<file path="config.mk">
export PLATFORM = asap7
export DESIGN_NAME = sync_fifo_param
export DESIGN_NICKNAME = d
export VERILOG_FILES = /design/src/rtl/sync_fifo_param.sv
export SDC_FILE = /design/constraint.sdc
export NUM_CORES = 1
export LEC_CHECK = 0
export ABC_AREA = 1
export BUFFER_PORTS_ARGS = -buffer_cell BUFx2_ASAP7_75t_R
export CORE_UTILIZATION = 35
export CORNER = BC
export CTS_CLUSTER_SIZE = 10
export DETAILED_ROUTE_END_ITERATION = 8
export PLACE_DENSITY_LB_ADDON = 0.15
export SYNTH_ARGS = -nofsm -noshare
export SYNTH_HDL_FRONTEND = slang
export SYNTH_SLANG_ARGS = --single-unit
export TNS_END_PERCENT = 30
</file>
<file path="constraint.sdc">
# times in ps, capacitances in fF
create_clock -name clk -period 420 [get_ports clk]
set_clock_uncertainty 15 [all_clocks]
set_input_delay 21 -clock clk [delete_from_list [all_inputs] [get_ports clk]]
set_output_delay 21 -clock clk [all_outputs]
set_load 10 [all_outputs]
</file>
<file path="src/rtl/sync_fifo_param.sv">
// sync_fifo_param: parametrised same-clock FIFO with level thresholds, error pulses and optional FWFT
module sync_fifo_param #(
    parameter int DATA_W = 8,
    parameter int DEPTH  = 16,
    parameter int AF_LVL = DEPTH - 2,
    parameter int AE_LVL = 2,
    parameter bit FWFT   = 1'b0
) (
    input  logic                     clk,
    input  logic                     rst,
    input  logic                     wr_en,
    input  logic [DATA_W-1:0]        data_in,
    input  logic                     rd_en,
    output logic [DATA_W-1:0]        data_out,
    output logic                     full,
    output logic                     empty,
    output logic                     almost_full,
    output logic                     almost_empty,
    output logic [$clog2(DEPTH):0]   count,
    output logic                     overflow,
    output logic                     underflow
);
    localparam int PW = $clog2(DEPTH);
    localparam int CW = PW + 1;
    if (DEPTH < 2 || (DEPTH & (DEPTH - 1)) != 0) begin : g_bad_depth
        $error("sync_fifo_param: DEPTH must be a power of 2 and >= 2");
    end
    if (AF_LVL < 1 || AF_LVL > DEPTH) begin : g_bad_af
        $error("sync_fifo_param: AF_LVL must lie in 1..DEPTH");
    end
    if (AE_LVL < 0 || AE_LVL > DEPTH - 1) begin : g_bad_ae
        $error("sync_fifo_param: AE_LVL must lie in 0..DEPTH-1");
    end
    logic [DATA_W-1:0] mem [DEPTH];
    logic [PW-1:0]     wr_ptr, rd_ptr;
    logic              rd_acc, wr_acc;
    assign empty        = count == '0;
    assign full         = count == CW'(DEPTH);
    assign almost_full  = count >= CW'(AF_LVL);
    assign almost_empty = count <= CW'(AE_LVL);
    assign rd_acc       = rd_en & ~empty;
    assign wr_acc       = wr_en & (~full | rd_acc);
    always_ff @(posedge clk or posedge rst) begin
        if (rst) begin
            wr_ptr    <= '0;
            rd_ptr    <= '0;
            count     <= '0;
            overflow  <= 1'b0;
            underflow <= 1'b0;
        end else begin
            wr_ptr    <= wr_ptr + PW'(wr_acc);
            rd_ptr    <= rd_ptr + PW'(rd_acc);
            count     <= count + CW'(wr_acc) - CW'(rd_acc);
            overflow  <= wr_en & ~wr_acc;
            underflow <= rd_en & ~rd_acc;
        end
    end
    always_ff @(posedge clk) begin
        if (wr_acc) mem[wr_ptr] <= data_in;
    end
    // When full with a simultaneous read and write, wr_ptr == rd_ptr; the read still sees the old word
    if (FWFT) begin : g_fwft
        assign data_out = empty ? '0 : mem[rd_ptr];
    end else begin : g_reg
        always_ff @(posedge clk or posedge rst) begin
            if (rst) data_out <= '0;
            else if (rd_acc) data_out <= mem[rd_ptr];
        end
    end
endmodule
</file>
Word-level counts from Yosys, hierarchy flattened:

Memories as Yosys holds them, arrays and structs flattened. A register that Yosys moved wholly into a read port is not among the register bits.
Cells that the tools add are included.

* memories kept: 1
* logic and storage cells: 25
* RAM bits: 128
* register bits: 15
* output and inout port bits: 19
* latch bits: 0
* ROM bits: 0

Memories
* mem: depth 16, width 8, rd ports 1, clocked after memory_dff 1, write ports 1, RTL line 34 `logic [DATA_W-1:0] mem [DEPTH];`

* reductions and logical operators: 1
* magnitude comparators: 2
* div/mod/pow operators: 0
* add/subtract/negate cells: 4
* shifts and indexed selects: 0
* muxes and demuxes: 2
* bitwise operators: 9
* multiply operators: 0
* equality and inequality tests: 1

Operators with widths (number)
* 4-bit by 1-bit adder with 4-bit output: 2
* 5-bit by 1-bit adder with 5-bit output: 1
* 5-bit == test, second input constant: 1
* 5-bit by 4-bit greater-or-equal comparator with 1-bit output, second input constant: 1
* 5-bit by 2-bit <= comparator with 1-bit output, second input constant: 1
* 5-bit zero test: 1
* 5-bit by 1-bit subtractor with 5-bit output: 1
* 1-bit bitwise AND: 4
* 1-bit NOT: 4
* 1-bit two-way mux: 2
* 1-bit OR: 1

Logic depth before layout (Yosys ltp):

* depth in word-level cells: 7
* gate-level depth with buffers: 9

Worst setup path before layout:

OpenSTA, ideal clock, no wires.

* path kind: register -> register
* start point: register count[1]
* end point: register count[4]
* path slack: 98.4 ps
* arrival: 291.8 ps
* setup time: 14.8 ps
* cell stages (with the launch flop): 10
* period minus slack after synthesis: 321.6 ps
* data required time: 390.2 ps
* cell sequence: DFFASRHQNx1 NAND2x2 NOR3x1 AOI21x1 NAND2x1 AO21x1 FAx1 XOR2x2 AND2x2 XOR2x2

* elaborated cells between the ends (all ways): 9
* classes of those cells: 2 x add/sub; 1 x eq/ne; 5 x bitwise; 1 x reduce/logical

RTL lines
* start: declaration: RTL line 19 `output logic [$clog2(DEPTH):0] count,`
* start signal: assignment: RTL line 53 `count <= count + CW'(wr_acc) - CW'(rd_acc);`
* 5-bit == test: RTL line 38 `assign full = count == CW'(DEPTH);`
* via full: RTL line 15 `output logic full,`
* 1-bit NOT: RTL line 42 `assign wr_acc = wr_en & (~full | rd_acc);`
* 1-bit OR: RTL line 42
* 1-bit bitwise AND: RTL line 42
* 5-bit by 1-bit adder with 5-bit output: RTL line 53
* 5-bit by 1-bit subtractor with 5-bit output: RTL line 53

The timed path passes the listed nets, and every way through them passes these cells.

Worst setup path in the final report:

* start point: register count[1]
* end point: register count[4]

* cells in the longest elaborated chain, start to end: 7
* elaborated cells between the ends (all ways): 9
* classes of those cells: 2 x add/sub; 1 x eq/ne; 5 x bitwise; 1 x reduce/logical

Ends and longest elaborated chain
* 5-bit zero test: RTL line 37 `assign empty = count == '0;`
* 1-bit NOT: RTL line 41 `assign rd_acc = rd_en & ~empty;`
* 1-bit bitwise AND: RTL line 41
* 1-bit OR: RTL line 42
* 1-bit bitwise AND: RTL line 42
* 5-bit by 1-bit adder with 5-bit output: RTL line 53
* 5-bit by 1-bit subtractor with 5-bit output *: RTL line 53

Every way passes the cells marked *; elsewhere a longest branch is shown, timed or not.

==> flow_summary.toml <==
[status]
status = "finished clean"

[detailed_routing]
avgRoutedWirePerCell_um = 2.56
wl_um = 3160
wl_m3_um = 1570
vias = 8750
wl_m4_um = 140
viasPerCell = 7.08
antenna_left = 0
drc_errors = 0
drtPass1Iterations = 4
wl_m2_um = 1410
drt_iter0_markers = 142

[placed_design]
gp_congestion = 0.526
place_hpwl_um = 1760
port_buffers = 30

[global_route]
grt_util_all_layers_pct = 8.22
grt_max_degree = 71
grt_pass1_wl_um = 4750
overflow = 0
grt_pass1_vias = 8055

[yosys]
synth_simple_gate_area_share_pct = 29.6
yosys_register_bits = 151
synth_compound_area_share_pct = 24.0
synth.avg_cell_area_um2 = 0.127
yosysSeqAreaShare_pct = 33.9
netlist_instances = 1066
synth_area_um2 = 136
synth-xor-area-share_pct = 1.30
yosysWarnings = 1
synth_fa_ha_area_share_pct = 0.150
synth_comb_area_leader = "simple AND/OR/NAND/NOR gates"
yosys.cell_types.count = 22

[power_and_ir_drop]
p_switching_w = 0.00177
ir_drop_v = 0.0102
p_leak_nw = 80.2
p_clk_share_pct = 17.0
intPower_w = 0.00218
power_frac_seq_pct = 30.1
switching_share_pct = 44.9
comb_power_share_pct = 53.0
power_density_nw_per_um2 = 27300

[setup_path]
worstPathCellList = "NAND2x2 -> NOR3x1 -> AOI21x1 -> NAND2x1 -> AO21x1 -> FAx1 -> XOR2x2 -> AND2x2 -> XOR2x2"
end_kind = "register"
reg2reg_from = "count[1]"
crit_top_cell = "XOR2x2"
cp_max_fo = 6
crit_required_ps = 456
path_class = "reg2reg"
cp.arrival_ps = 334
critical-path-slowest-cell = "DFFASRHQNx1"
max_stage_delay_ps = 60
cp-start-kind = "register"
crit_start = "count[1]"

[final_layout]
antenna_cells = 0
final_nets = 1092
drive_gt1_share_pct = 14.7
area_growth_pct = 7.01

[timing]
fin_tns_setup_ps = 0
setup_viol = 0
worst_pin_slew_ps = 179
slew_violations = 0
post-route-period-util_pct = 70.9
final_hold_viol_count = 0
clock.fmax_mhz = 3360
hold_ws_ps = 3.71
slew-limit-headroom_pct = 44.2
period_needed_ps = 298
rsz0062_at_grt = "no"

[floorplan]
core-area_um2 = 382
die_w_um = 21.7
ioPinCount = 31
rows = 72
start_util_pct = 35.5
die-area_um2 = 470
die_h_um = 21.7

[clocking]
clk_latency_ps = 65
clk_pin_slew_worst_paths_ps = 14
cts_buffer_depth = 2
cts-root-buf = "BUFx4"
clock-sinks = 151
postCtsSetupRepairBufs = 0
numCtsBuffers = 17
htree_levels = 4
cts_tree = "done"

[run]
cap_violations = 0

[hold_path]
hp-start = "data_in[3]"
hold_class = "in2reg"
[cell usage after synthesis (all sizes together)]
library cell	number	area, um^2
NAND2	163	14.3
INV	159	6.98
OAI21	140	16.3
NAND3	133	21.5
DFFHQN	128	37.3
BUF	96	7.89
AO21	88	7.70
AOI21	45	5.25
OA21	32	3.27
NOR2	28	2.45
DFFASRHQN	23	8.72
AND2	12	1.05
XOR2	11	1.76
NOR3	5	0.802
AND3	1	0.0875
FA	1	0.204
TIEHI	1	0.0437
[worst max-delay path: cells and delay by family, from the launching register on]
| family | cells | cell delay [ps] |
|---|---|---|
| AO/OA/AOI/OAI | 2 | 58 |
| XOR/XNOR | 2 | 54 |
| adder cells (fa/ha/maj) | 1 | 18 |
| flip-flops | 1 | 60 |
| AND/OR/NAND/NOR | 4 | 78 |
[flip-flops by register name, summed over array words and instances, names as in the netlist]
register / flops
mem: 128
data_out: 8
count: 5
rd_ptr: 4
wr_ptr: 4
overflow: 1
underflow: 1
[power by group through the flow]
stage	clock [W]	combinational, W	sequential, W
finish	0.000672	0.00210	0.00119
CTS	0.000680	0.00211	0.00119
global placement	0	0.00210	0.00121
global route	0.000697	0.00220	0.00121
detailed placement	0	0.00210	0.00121
floorplan	0	0.00193	0.00117
[cells by family after synthesis]
logic type | count (synthesis)
other | 1
DFF | 151
adders and majority gates | 1
xor gates and xnor gates | 11
AOI/OAI and AO/OA | 305
buffers and inverters | 255
and+or+nand+nor | 342
[stage by stage]
step,setup slack [ps],util (%),instances,cell area [um^2],power (W)
after floorplan,98.4,-,1088,137,0.00309
after global placement,124,35.9,1186,137,0.00331
after detailed placement,123,35.9,1186,137,0.00331
after CTS,122,38.0,1236,145,0.00398
after global routing,112,38.0,1236,145,0.00411
final,122,38.0,1236,145,0.00396
[cell usage in the layout (no fill, tap or decap), types with 4 or more instances in the layout]
cell / count
OA21x2: 32
BUFx6f: 4
OAI21x1: 140
BUFx10: 16
NAND2x1: 162
NAND3x1: 132
AOI21x1: 45
NOR2x1: 28
DFFASRHQNx1: 23
DFFHQNx1: 128
BUFx3: 16
XOR2x2: 11
BUFx2: 48
INVx1: 156
TIEHIx1: 23
AND2x2: 12
AO21x1: 88
INVx3: 5
NOR3x1: 5
BUFx24: 5
[cell type report]
class / instances / area [um^2]
sequential: 151 / 46.0
multi-input combinational: 659 / 74.7
tap: 144 / 4.20
clock inverter: 5 / 0.365
fill: 1878 / 237
inverter: 159 / 7.00
tie: 23 / 1.01
clock buffer: 27 / 6.37
timing repair buffer: 68 / 5.48
[worst paths after layout]
check | end | slack [ps] | cells past startpoint
worst max register to register | count[4] | 122 | 9
max in group asynchronous | wr_ptr[3] | 353 | 4
worst max-delay path | count[4] | 122 | 9
worst min register to register | mem[14][1] | 28 | 3
min in group asynchronous | data_out[5] | 7 | 4
worst min-delay path | mem[8][3] | 4 | 4
[what timing repair did]
action,CTS,global route
resized for setup,0,0
hold buffers,18,0
endpoints found under the hold margin,154,0
[routing by layer]
| layer | vias up | GRT usage (%) | share of wire (%) |
|---|---|---|---|
| M3 | 252 | 16.6 | 50 |
| M2 | 5061 | 20.2 | 45 |
| M1 | 3397 | - | - |
| M7 | - | 0 | 0 |
| M5 | 0 | 1.50 | 1.2 |
| M4 | 40 | 1.58 | 4.4 |
| M6 | 0 | 0 | 0 |
Note: power is estimated with default switching activity, not from simulation.
